<file path="src/rtl/uart_peripheral.sv">
// Memory-mapped 8N1 UART for one bus hub slot: TX/RX FIFOs, programmable
// baud divisor and sticky error flags.
//
// Bus handshake (valid/ready): a request is (wen|ren) & active while ready was
// low in the previous cycle. All side effects happen on the accepting edge,
// ready pulses high for exactly the next cycle with rdata valid in that cycle,
// and the hub is expected to keep the request asserted until it sees ready.
// If wen and ren are both high the request is treated as a write.
module uart_peripheral #(
  parameter logic [31:0] BASE_ADDR   = 32'h0000_4000,
  parameter int          FIFO_DEPTH  = 8,
  parameter logic [15:0] DEFAULT_DIV = 16'd104
) (
  input  logic        clk,
  input  logic        rst,
  input  logic [31:0] addr,
  input  logic [31:0] wdata,
  input  logic [3:0]  wmask,
  input  logic        wen,
  input  logic        ren,
  output logic [31:0] rdata,
  output logic        ready,
  output logic        active,
  output logic        uart_tx,
  input  logic        uart_rx
);

  localparam int PW = $clog2(FIFO_DEPTH);
  localparam int CW = PW + 1;
  localparam logic [CW-1:0] FULL = CW'(FIFO_DEPTH);

  typedef enum logic [1:0] {S_IDLE, S_START, S_DATA, S_STOP} uart_state_t;

  // Bus decode
  logic        req, wr_req, rd_req;
  logic [1:0]  sel;
  logic [31:0] rd_val;
  logic [15:0] div, div_m, div_new;
  logic        tx_overflow, rx_overrun, frame_err;
  logic        tx_full, tx_busy, rx_nonempty;
  logic        cpu_tx_push, cpu_rx_pop, status_wr;

  // FIFOs
  logic [7:0]    tx_mem [FIFO_DEPTH];
  logic [7:0]    rx_mem [FIFO_DEPTH];
  logic [PW-1:0] tx_wr, tx_rd, rx_wr, rx_rd;
  logic [CW-1:0] tx_count, rx_count;
  logic          tx_push_ok, rx_push_ok;

  // TX engine
  uart_state_t tx_state, tx_next;
  logic [15:0] tx_cnt, tx_frame_div;
  logic [7:0]  tx_shreg;
  logic [2:0]  tx_bit;
  logic        tx_pop, tx_bit_end;

  // RX engine
  uart_state_t rx_state, rx_next;
  logic [1:0]  rx_sync;
  logic        rx_s, rx_prev, rx_fall;
  logic [15:0] rx_cnt, rx_frame_div;
  logic [7:0]  rx_shreg;
  logic [2:0]  rx_bit;
  logic        rx_push, rx_ferr_set, rx_half_end, rx_bit_end;

  logic unused_bits;
  assign unused_bits = ^{wdata[31:16], wmask[3:2], addr[1:0]};

  assign active = (addr[31:4] == BASE_ADDR[31:4]);
  assign req    = (wen | ren) & active & ~ready;
  assign wr_req = req & wen;
  assign rd_req = req & ~wen;
  assign sel    = addr[3:2];

  assign tx_full     = (tx_count == FULL);
  assign rx_nonempty = (rx_count != '0);
  assign tx_busy     = (tx_state != S_IDLE) | (tx_count != '0);

  assign cpu_tx_push = wr_req & (sel == 2'd0) & wmask[0];
  assign status_wr   = wr_req & (sel == 2'd1) & wmask[0];
  assign tx_push_ok  = cpu_tx_push & (~tx_full | tx_pop);
  assign rx_push_ok  = rx_push & ((rx_count != FULL) | cpu_rx_pop);

  // Byte-masked divisor update, clamped so a bit is never shorter than 4 cycles
  assign div_m   = {wmask[1] ? wdata[15:8] : div[15:8], wmask[0] ? wdata[7:0] : div[7:0]};
  assign div_new = (div_m < 16'd4) ? 16'd4 : div_m;

  // Read mux; a DATA read pops only when the RX FIFO holds a byte
  always_comb begin
    rd_val     = '0;
    cpu_rx_pop = 1'b0;
    if (rd_req) begin
      case (sel)
        2'd0: if (rx_nonempty) begin
          rd_val     = {1'b1, 23'b0, rx_mem[rx_rd]};
          cpu_rx_pop = 1'b1;
        end
        2'd1:    rd_val = {26'b0, frame_err, rx_overrun, tx_overflow, tx_busy, rx_nonempty, tx_full};
        2'd2:    rd_val = {16'b0, div};
        default: rd_val = '0;
      endcase
    end
  end

  // Response register: one-cycle ready pulse with the captured read data
  always_ff @(posedge clk or posedge rst) begin
    if (rst) begin
      ready <= 1'b0;
      rdata <= '0;
    end else begin
      ready <= req;
      rdata <= rd_val;
    end
  end

  // Baud divisor register
  always_ff @(posedge clk or posedge rst) begin
    if (rst) div <= DEFAULT_DIV;
    else if (wr_req && sel == 2'd2) div <= div_new;
  end

  // Sticky flags: write-1-to-clear, a same-cycle set takes priority
  always_ff @(posedge clk or posedge rst) begin
    if (rst) begin
      tx_overflow <= 1'b0;
      rx_overrun  <= 1'b0;
      frame_err   <= 1'b0;
    end else begin
      if (status_wr && wdata[3]) tx_overflow <= 1'b0;
      if (status_wr && wdata[4]) rx_overrun  <= 1'b0;
      if (status_wr && wdata[5]) frame_err   <= 1'b0;
      if (cpu_tx_push && !tx_push_ok) tx_overflow <= 1'b1;
      if (rx_push && !rx_push_ok)     rx_overrun  <= 1'b1;
      if (rx_ferr_set)                frame_err   <= 1'b1;
    end
  end

  // FIFO storage (contents need no reset; the counts define validity)
  always_ff @(posedge clk) begin
    if (tx_push_ok) tx_mem[tx_wr] <= wdata[7:0];
    if (rx_push_ok) rx_mem[rx_wr] <= rx_shreg;
  end

  // FIFO pointers and occupancy counts
  always_ff @(posedge clk or posedge rst) begin
    if (rst) begin
      tx_wr <= '0; tx_rd <= '0; tx_count <= '0;
      rx_wr <= '0; rx_rd <= '0; rx_count <= '0;
    end else begin
      if (tx_push_ok) tx_wr <= tx_wr + PW'(1);
      if (tx_pop)     tx_rd <= tx_rd + PW'(1);
      case ({tx_push_ok, tx_pop})
        2'b10:   tx_count <= tx_count + CW'(1);
        2'b01:   tx_count <= tx_count - CW'(1);
        default: tx_count <= tx_count;
      endcase
      if (rx_push_ok) rx_wr <= rx_wr + PW'(1);
      if (cpu_rx_pop) rx_rd <= rx_rd + PW'(1);
      case ({rx_push_ok, cpu_rx_pop})
        2'b10:   rx_count <= rx_count + CW'(1);
        2'b01:   rx_count <= rx_count - CW'(1);
        default: rx_count <= rx_count;
      endcase
    end
  end

  // TX state register
  always_ff @(posedge clk or posedge rst) begin
    if (rst) tx_state <= S_IDLE;
    else     tx_state <= tx_next;
  end

  assign tx_bit_end = (tx_cnt == tx_frame_div - 16'd1);

  // TX next state; STOP chains straight into START when more bytes wait
  always_comb begin
    tx_next = tx_state;
    tx_pop  = 1'b0;
    case (tx_state)
      S_IDLE: if (tx_count != '0) begin
        tx_pop  = 1'b1;
        tx_next = S_START;
      end
      S_START: if (tx_bit_end) tx_next = S_DATA;
      S_DATA:  if (tx_bit_end && tx_bit == 3'd7) tx_next = S_STOP;
      S_STOP: if (tx_bit_end) begin
        if (tx_count != '0) begin
          tx_pop  = 1'b1;
          tx_next = S_START;
        end else begin
          tx_next = S_IDLE;
        end
      end
      default: tx_next = S_IDLE;
    endcase
  end

  // TX datapath: divisor is latched per frame so DIV writes affect the next frame
  always_ff @(posedge clk or posedge rst) begin
    if (rst) begin
      tx_cnt       <= '0;
      tx_frame_div <= DEFAULT_DIV;
      tx_shreg     <= '0;
      tx_bit       <= '0;
    end else if (tx_pop) begin
      tx_cnt       <= '0;
      tx_frame_div <= div;
      tx_shreg     <= tx_mem[tx_rd];
      tx_bit       <= '0;
    end else if (tx_state != S_IDLE) begin
      if (tx_bit_end) begin
        tx_cnt <= '0;
        if (tx_state == S_DATA) begin
          tx_shreg <= {1'b0, tx_shreg[7:1]};
          tx_bit   <= tx_bit + 3'd1;
        end
      end else begin
        tx_cnt <= tx_cnt + 16'd1;
      end
    end
  end

  // Line is driven from state so reset returns it high without waiting for a clock
  assign uart_tx = (tx_state == S_START) ? 1'b0 :
                   (tx_state == S_DATA)  ? tx_shreg[0] : 1'b1;

  // RX synchroniser and edge history
  always_ff @(posedge clk or posedge rst) begin
    if (rst) begin
      rx_sync <= 2'b11;
      rx_prev <= 1'b1;
    end else begin
      rx_sync <= {rx_sync[0], uart_rx};
      rx_prev <= rx_s;
    end
  end

  assign rx_s        = rx_sync[1];
  assign rx_fall     = rx_prev & ~rx_s;
  assign rx_half_end = (rx_cnt == (rx_frame_div >> 1) - 16'd1);
  assign rx_bit_end  = (rx_cnt == rx_frame_div - 16'd1);

  // RX state register
  always_ff @(posedge clk or posedge rst) begin
    if (rst) rx_state <= S_IDLE;
    else     rx_state <= rx_next;
  end

  // RX next state; a start bit that is high at its midpoint is a glitch
  always_comb begin
    rx_next     = rx_state;
    rx_push     = 1'b0;
    rx_ferr_set = 1'b0;
    case (rx_state)
      S_IDLE:  if (rx_fall) rx_next = S_START;
      S_START: if (rx_half_end) rx_next = rx_s ? S_IDLE : S_DATA;
      S_DATA:  if (rx_bit_end && rx_bit == 3'd7) rx_next = S_STOP;
      S_STOP: if (rx_bit_end) begin
        rx_next     = S_IDLE;
        rx_push     = rx_s;
        rx_ferr_set = ~rx_s;
      end
      default: rx_next = S_IDLE;
    endcase
  end

  // RX datapath: counters realigned to bit centres after the half-bit start wait
  always_ff @(posedge clk or posedge rst) begin
    if (rst) begin
      rx_cnt       <= '0;
      rx_frame_div <= DEFAULT_DIV;
      rx_shreg     <= '0;
      rx_bit       <= '0;
    end else begin
      case (rx_state)
        S_IDLE: if (rx_fall) begin
          rx_cnt       <= '0;
          rx_frame_div <= div;
          rx_bit       <= '0;
        end
        S_START: rx_cnt <= rx_half_end ? 16'd0 : rx_cnt + 16'd1;
        default: begin
          if (rx_bit_end) begin
            rx_cnt <= '0;
            if (rx_state == S_DATA) begin
              rx_shreg <= {rx_s, rx_shreg[7:1]};
              rx_bit   <= rx_bit + 3'd1;
            end
          end else begin
            rx_cnt <= rx_cnt + 16'd1;
          end
        end
      endcase
    end
  end

endmodule
</file>
<file path="config.mk">
export PLATFORM = ihp-sg13g2
export DESIGN_NAME = uart_peripheral
export DESIGN_NICKNAME = d
export VERILOG_FILES = /design/src/rtl/uart_peripheral.sv
export SDC_FILE = /design/constraint.sdc
export NUM_CORES = 1
export LEC_CHECK = 0
export BUFFER_PORTS_ARGS = -buffer_cell sg13g2_buf_2
export CAP_MARGIN = 15
export CORE_MARGIN = 18
export CORE_UTILIZATION = 45
export DETAILED_ROUTE_END_ITERATION = 8
export GPL_ROUTABILITY_DRIVEN = 0
export PLACE_DENSITY = 0.64
export REMOVE_ABC_BUFFERS = 1
export SYNTH_ARGS = -nofsm -noshare
export SYNTH_HDL_FRONTEND = slang
export SYNTH_SLANG_ARGS = --single-unit
export TNS_END_PERCENT = 20
</file>
<file path="constraint.sdc">
create_clock -name clk -period 3.89 [get_ports clk]
set_clock_uncertainty 0.15 [all_clocks]
set_input_delay 0.389 -clock clk [delete_from_list [all_inputs] [get_ports clk]]
set_output_delay 0.389 -clock clk [all_outputs]
set_load 0.01 [all_outputs]
</file>
==> results of run 1 <==
[power by group]
part	total (mW)	internal, mW	switching, mW
sequential	3.96	3.91	0.0437
combinational	0.307	0.126	0.180
clock	2.52	1.66	0.858
[state kept, by name (all words and copies together), names as in the netlist, 4 cells and up]
name,flops
rdata,17
rx_count,4
tx_shreg,8
tx_cnt,16
tx_count,4
rx_cnt,16
tx_frame_div,16
rx_frame_div,16
rx_shreg,8
div,16
tx_mem,64
rx_mem,64
[metal layers]
metal	wire, um	global-route usage	vias up
Metal5	0	0	-
Metal4	505	0.000219	0
Metal3	22500	0.136	112
Metal2	24900	0.186	4699
Metal1	-	-	5303
[worst paths after layout]
path                            slack, ps  cells past startpoint            to            start
worst max-delay path                  820                      9  rx_mem[6][2]  rx_frame_div[3]
worst min-delay path                   40                      0    rx_sync[1]       rx_sync[0]
worst max register to register        820                      9  rx_mem[6][2]  rx_frame_div[3]
worst min register to register         40                      0    rx_sync[1]       rx_sync[0]
max in group asynchronous            2360                      6   tx_shreg[7]              rst
min in group asynchronous             240                      2      rdata[9]              rst
[per-stage QoR]
stage,setup slack (ps),utilization,hold WS [ps]
after floorplan,587,-,33.6
after global placement,885,0.474,37.2
after detailed placement,829,0.474,34.2
after CTS,858,0.508,1.35
after global routing,646,0.509,43.9
final,817,0.509,40.8
[cells in the final DEF (no fill, tap or decap)]
cell type      synthesis  layout
tielo                  1      15
nand4_1               28      28
dfrbpq_1             278     278
a221oi_1              13      13
mux2_2                 1       1
buf_1                102      97
a21o_1                13      13
buf_8                  3       9
or3_1                  7       7
nand2_1               73      73
nand3b_1               6       6
or2_1                 12      12
nand3_1               42      42
or4_1                  7       7
and2_1                32      32
buf_16                 0      40
mux2_1               214     214
a21oi_2                1       1
nor2_1                71      71
nand2b_2               1       1
a21oi_1               46      46
xnor2_1               53      53
xor2_1                30      30
nor4_2                12      12
nand2b_1              18      18
o21ai_1               56      56
buf_2                 28      72
mux4_1                32      32
a22oi_1               19      19
and4_1                 9       9
inv_1                 49      49
tiehi                  1     128
nor2b_1               30      30
nor3_2                 1       1
and3_1                 8       8
nor3_1                38      38
dlygate4sd3_1          0       1
nor4_1                19      19
inv_2                  0       1
[kinds of logic after synthesis]
group           synth area share
mux                        0.190
xor+xnor                  0.0447
flops                      0.505
buf+inv                   0.0586
other cells             0.000539
compound gates            0.0557
simple gates               0.145
[cell type report]
cell class              instances  area (um^2)  share of cell area
inverters                      49          267             0.00887
repair buffers                170         1370              0.0457
multi-input cells             892        11700               0.390
clock inverters                 1         7.26            0.000241
clock buffers                  49         2030              0.0674
tie cells                     143         1040              0.0345
flip-flops and latches        278        13600               0.453
==> results.cfg, run 1 <==
[status]
outcome = finished, final reports clean

[sta]
drv_fanout = 0
drv_slew = 0
rsz0062_at_grt = no
worst_pin_slew_ps = 726
finalHoldViolations = 0
fin_crit_ps = 3070
fmax_mhz = 325
setup_viol = 0
timing.slew.headroom = 0.711
finalCritPeriodShare = 0.790
tns_ps = 0

[placed_design]
placed_cell_area_mm2 = 0.0280
io_buffers = 72
post-dp-hpwl_um = 36100
placed_cells = 1531

[logic_synthesis]
ys.flop_type = dfrbpq_1
avgSynthCellArea_um2 = 19.7
ys_ff_latch = 278
yosysTopAreaCell = dfrbpq_1
synth_area_mm2 = 0.0269
synthTopCellsByCount = dfrbpq_1, mux2_1, buf_1
synth_cell_type_count = 37
netlist_instances = 1371
yosysMostFrequentCell = dfrbpq_1
ys_seq_area_frac = 0.505
yosys_warnings = 1
synth_area_leaders = dfrbpq_1, mux2_1, mux4_1
synth.top_cell.area_share = 0.505

[finish]
antennaDiodeCount = 0
syn_to_final_growth_pct = 11.6
final_area_mm2 = 0.0301
finish.cell_count_without_fillers = 1582
fill_cells = 3210
fin_nets = 1651
final_layout_size_suffix_gt1_frac = 0.0872

[route]
vias = 10100
routed_wl_um = 47900
routed_via_density = 6.39
ant_nets = 0
firstDrtPassIters = 5
drt_iter0_drc = 570
drc_errors = 0
wl_per_cell_um = 30.2

[global_route]
antenna_found_initial = 0
grt_pass1_vias = 10700
grt_max_degree = 9
grt_usage = 0.0794
gr-total-overflow = 0
grt_pass1_wl_um = 73800

[critical_path]
path_max_fanout = 8
slowest_delay_ps = 440
cp-start-kind = flip-flop
arrival_ps = 3110
cp.required_ps = 3930
crit_chain = nand3b_1 -> nor4_2 -> or2_1 -> nand4_1 -> nor4_1 -> nand4_1 -> nor4_2 -> buf_1 -> mux2_1
path_buf_inv = 1
end_kind = flip-flop
crit_path_top_delay_cell = nand4_1
path_delay_family = simple AND/OR/NAND/NOR gates
path_class = flip-flop to flip-flop

[clock_tree]
clkSlewWorstSetupHoldPaths_ps = 20
clk_latency_ps = 310
cts_resized = 0
hold_buffers = 0
cts_buffer_depth = 3
cts_tree = built
htree_levels = 3
cts.sinks = 278
cts_made_buffers = 44
cts-root-buf = buf_8
cts_setup_buffers = 0

[power]
cellLeakagePower_nw = 1990
ir_worst_vdd_mv = 4.69
power_mw = 6.78
power.density_mw_per_mm2 = 226

[die]
coreArea_mm2 = 0.0591
taps = 0
fp.dieW_um = 281
die_y_um = 281
pin_count = 108
die_area_mm2 = 0.0788
start_util = 0.456
placementRows = 64

[hold_path]
min_path_type = flip-flop to flip-flop

[flow_run]
cap_violations = 0
Power figures use the tool's default switching activity.
==> run 2: changes to the inputs <==
--- a/config.mk
+++ b/config.mk
@@ -11,7 +11,7 @@
 export CORE_UTILIZATION = 45
 export DETAILED_ROUTE_END_ITERATION = 8
 export GPL_ROUTABILITY_DRIVEN = 0
-export PLACE_DENSITY = 0.64
+export PLACE_DENSITY = 0.66
 export REMOVE_ABC_BUFFERS = 1
 export SYNTH_ARGS = -nofsm -noshare
 export SYNTH_HDL_FRONTEND = slang
==> constraint.sdc (replaced) <==
create_clock -name clk -period 2.8 [get_ports clk]
set_clock_uncertainty 0.15 [all_clocks]
set_input_delay 0.28 -clock clk [delete_from_list [all_inputs] [get_ports clk]]
set_output_delay 0.28 -clock clk [all_outputs]
set_load 0.01 [all_outputs]
==> results.cfg, run 2 (same netlist as run 1, synthesis figures left out) <==
[critical_path]
arrival_ps = 2600
cp-startpoint = rx_frame_div[4]
r2r-start = rx_frame_div[4]
cp-start-kind = flip-flop
path_max_fanout = 8
end_kind = flip-flop
path_class = flip-flop to flip-flop
cp.required_ps = 2830

[route]
routed_wl_um = 47500
firstDrtPassIters = 4
vias = 10200
routed_via_density = 6.34
metal3_length_um = 22200
drc_errors = 0
ant_nets = 0
wl_per_cell_um = 29.6
wl_metal2_um = 24600
metal4_length_um = 652
drt_iter0_drc = 409

[finish]
reg_top3 = rx_mem: 64 flops, tx_mem: 64 flops, rdata: 17 flops
final_layout_size_suffix_gt1_frac = 0.0973
layout_commonest_cell = dfrbpq_1
antennaDiodeCount = 0
final_util = 0.513
syn_to_final_growth_pct = 12.4
finish.cell_count_without_fillers = 1604
final_cell_mix = dfrbpq_1, mux2_1, tiehi
fin_nets = 1673

[power]
swShare = 0.159
cellLeakagePower_nw = 1990
power_mw = 9.42
p_int_mw = 7.92
ir_worst_vdd_mv = 4.22
seq_power_share = 0.584
p_clk_frac = 0.371
switchingPower_mw = 1.50
combinationalPowerShare = 0.046
power.density_mw_per_mm2 = 311

[global_route]
grt_usage = 0.0788
antenna_found_initial = 0
gr-total-overflow = 0
grt_max_degree = 9
grt_pass1_wl_um = 73400
grt_pass1_vias = 10700

[sta]
fin_crit_ps = 2560
drv_slew = 0
worst_pin_slew_ps = 456
rsz0062_at_grt = no
timing.slew.headroom = 0.818
fmax_mhz = 390
finalCritPeriodShare = 0.915
setup_viol = 0
drv_fanout = 0
finalHoldViolations = 0

[clock_tree]
clk_latency_ps = 310
cts-root-buf = buf_8
cts_buffer_depth = 3
cts_made_buffers = 44
cts.sinks = 278
cts_setup_buffers = 0
cts_tree = built
htree_levels = 3
clkSlewWorstSetupHoldPaths_ps = 30

[die]
die_area_mm2 = 0.0788
coreArea_mm2 = 0.0591
pin_count = 108
die_y_um = 281
taps = 0
placementRows = 64
start_util = 0.456
fp.dieW_um = 281

[hold_path]
min_path_type = input port to flip-flop
min-delay-start = wdata[6]

[status]
outcome = finished, final reports clean

[flow_run]
cap_violations = 0

[placed_design]
placed_cells = 1551
post-dp-hpwl_um = 35800
io_buffers = 72
run 2: cell count changes in the layout (fill, tap and decap cells not counted), sizes merged:
cell / delta
buf: +20
dlygate4sd3: +2
run 2: power by group through the flow:
stage | clock [mW] | sequential [mW] | combinational [mW]
after CTS | 3.53 | 5.50 | 0.428
after floorplan | 0 | 5.55 | 0.290
after detailed placement | 0 | 5.54 | 0.424
final | 3.49 | 5.50 | 0.433
after global routing | 3.67 | 5.50 | 0.487
after global placement | 0 | 5.54 | 0.417
run 2: what timing repair did:
action	in CTS	in global routing
hold buffers	3	0
resized for setup	0	0
endpoints found under the hold margin	3	0
run 2: final cells by class:
| class | instances | area, um^2 |
|---|---|---|
| Clock buffer | 49 | 2030 |
| Clock inverter | 1 | 7.26 |
| Fill cell | 3156 | 28800 |
| Inverter | 49 | 267 |
| Multi-Input combinational cell | 892 | 11700 |
| Sequential cell | 278 | 13600 |
| Tie cell | 143 | 1040 |
| Timing Repair Buffer | 192 | 1600 |
run 2: per-layer routing:
metal / vias up / global-route usage / part of all wire
Metal1: 5337 / - / -
Metal2: 4691 / 0.186 / 0.52
Metal3: 134 / 0.134 / 0.47
Metal4: 0 / 0.000439 / 0.014
Metal5: - / 0 / 0
run 2: critical path, cell delays in order (launching register included):
cell and delay, ps:
dfrbpq_1 240, nand3b_1 270, nor4_2 310, or2_1 150
nand4_1 100, nor4_1 240, nand4_1 180, buf_1 180
buf_1 120, nor3_1 110, buf_2 200, mux2_1 200
run 2: through the flow:
| stage | hold slack [ps] | TNS (ps) | setup WS, ps | cell area [um^2] |
|---|---|---|---|---|
| final | 24.3 | 0 | 237 | 30300 |
| after global routing | 0.238 | 0 | 14.1 | 30300 |
| after CTS | 7.64 | 0 | 249 | 30300 |
| after detailed placement | 39.6 | 0 | 235 | 28200 |
| after global placement | 38.4 | 0 | 241 | 28200 |
| after floorplan | 33.6 | -59100 | -394 | 26700 |
run 2: path summary, 6_finish.rpt:
path,to,slack [ps],depth (start not counted)
max,rx_mem[7][4],240,11
min,div[6],20,2
max reg2reg,rx_mem[7][4],240,11
min reg2reg,rx_sync[1],40,0
max in group asynchronous,tx_wr[0],1540,5
min in group asynchronous,rx_frame_div[15],190,2
==> run 3: changes to the inputs <==
--- a/config.mk
+++ b/config.mk
@@ -12,7 +12,6 @@
 export DETAILED_ROUTE_END_ITERATION = 8
 export GPL_ROUTABILITY_DRIVEN = 0
 export PLACE_DENSITY = 0.66
-export REMOVE_ABC_BUFFERS = 1
 export SYNTH_ARGS = -nofsm -noshare
 export SYNTH_HDL_FRONTEND = slang
 export SYNTH_SLANG_ARGS = --single-unit
==> results.cfg, run 3 (same netlist as run 1, synthesis figures left out) <==
[status]
outcome = finished, final reports clean

[critical_path]
slowest_delay_ps = 400
cp_num_cells = 9
crit_chain = nand3b_1 -> nor4_2 -> or2_1 -> nand4_1 -> nor4_1 -> nand4_1 -> buf_1 -> or4_1 -> mux2_1
path_class = flip-flop to flip-flop
r2r-start = rx_frame_div[5]
r2r_cells = 9
cp-startpoint = rx_frame_div[5]
cp-endpoint = rx_mem[1][3]
timing.rr.end = rx_mem[1][3]
arrival_ps = 2710
path_max_fanout = 8
path_buf_inv = 1
end_kind = flip-flop
crit_top_cell = nand4_1
cp-start-kind = flip-flop
path_delay_family = simple AND/OR/NAND/NOR gates
cp.required_ps = 2830
regToRegSetupSlack_ps = 120
crit_path_top_delay_cell = or4_1

[finish]
final_cell_mix = dfrbpq_1, mux2_1, tiehi
fin_nets = 1667
final_util = 0.512
multi_input_comb_area_mm2 = 0.0117
seq_area_mm2 = 0.0136
fill_cells = 3187
layout_commonest_cell = dfrbpq_1
final_layout_size_suffix_gt1_frac = 0.0970
reg_top3 = rx_mem: 64 flops, tx_mem: 64 flops, rdata: 17 flops
finish.cell_count_without_fillers = 1598
antennaDiodeCount = 0
syn_to_final_growth_pct = 12.3

[global_route]
antenna_found_initial = 0
grt_usage = 0.0791
gr-total-overflow = 0
grt_max_degree = 9
grt_pass1_vias = 10700
grt_pass1_wl_um = 73400

[placed_design]
pre_cts_ws_ps = 138
io_buffers = 72
post-dp-hpwl_um = 35500
placed_cells = 1539

[route]
vias = 10200
drc_errors = 0
routed_via_density = 6.37
routed_wl_um = 47700
drt_iter0_drc = 478
ant_nets = 0
wl_per_cell_um = 29.9
firstDrtPassIters = 4

[hold_path]
min_path_type = input port to flip-flop

[power]
power.density_mw_per_mm2 = 312
cellLeakagePower_nw = 1980
switchingPower_mw = 1.50
p_int_mw = 7.92
seq_power_share = 0.583
p_clk_frac = 0.371
combinationalPowerShare = 0.046
swShare = 0.160
ir_worst_vdd_mv = 6.18

[sta]
finalHoldViolations = 0
rsz0062_at_grt = no
drv_fanout = 0
fmax_mhz = 374
worst_hold_slack_ps = 29.1
drv_slew = 0
setup_ws_ps = 125
setup_viol = 0
timing.slew.headroom = 0.820
tns_ps = 0
finalCritPeriodShare = 0.955
worst_pin_slew_ps = 451
fin_crit_ps = 2680

[die]
die_y_um = 281
pin_count = 108
coreArea_mm2 = 0.0591
start_util = 0.456
fp.dieW_um = 281
die_area_mm2 = 0.0788
taps = 0
placementRows = 64

[clock_tree]
cts-root-buf = buf_8
htree_levels = 3
cts.sinks = 278
cts_buffer_depth = 3
clk_latency_ps = 310
clkSlewWorstSetupHoldPaths_ps = 30
cts_made_buffers = 44
cts_tree = built

[flow_run]
cap_violations = 0
run 3: cell count changes in the layout (fill, tap and decap cells not counted):
cell	delta
buf_4	-2
dlygate4sd3_1	+3
buf_1	-7
inv_1	-1
inv_2	+1
run 3: timing repair:
action                                  4_1_cts  5_1_grt
hold buffers                                  2        4
hold endpoints to repair                      2        4
endpoints found under the setup margin        0       29
setup buffers                                 0        3
gates resized for setup                       0        0
run 3: power groups by stage:
stage	logic, mW	clock network [mW]	registers, mW
3_3_place_gp	0.416	0	5.54
4_1_cts	0.428	3.53	5.50
5_1_grt	0.485	3.68	5.50
6_report	0.434	3.49	5.50
3_5_place_dp	0.424	0	5.54
2_1_floorplan	0.370	0	5.50
run 3: worst min-delay path by stage:
| stage | from | to | slack (ps) | cells after the start |
|---|---|---|---|---|
| after global routing | wdata[13] | div[13] | 3 | 2 |
| after CTS | wdata[15] | div[15] | 0.3 | 2 |
| after floorplan | rx_sync[0] | rx_sync[1] | 30 | 0 |
| after global placement | rx_sync[0] | rx_sync[1] | 40 | 0 |
| after detailed placement | rx_sync[0] | rx_sync[1] | 40 | 0 |
| final | wdata[5] | div[5] | 30 | 2 |
run 3: layout make-up:
type | instances | share of cell area
clock buffer | 49 | 0.0670
clock inverter | 1 | 0.000240
inverter | 49 | 0.00887
multi-input combinational | 892 | 0.388
sequential | 278 | 0.450
tie | 143 | 0.0343
timing repair buffer | 186 | 0.0519
run 3: metrics by stage:
step           power, mW  instance area (um^2)
2_1_floorplan       5.87                 28000
3_3_place_gp        5.96                 28100
3_5_place_dp        5.97                 28100
4_1_cts             9.46                 30200
5_1_grt             9.67                 30300
6_report            9.43                 30300
run 3: layer usage:
metal	vias to the layer above	wire length (um)	track usage
Metal1	5344	-	-
Metal5	-	0	0
Metal4	0	652	0.000548
Metal2	4726	25200	0.192
Metal3	109	21800	0.130
run 3: worst register-to-register path: cells and delay by family (launching register included):
kind / cells / stage delay, ps
mux: 1 / 200
simple gates: 7 / 1750
buf+inv: 1 / 190
flops: 1 / 270
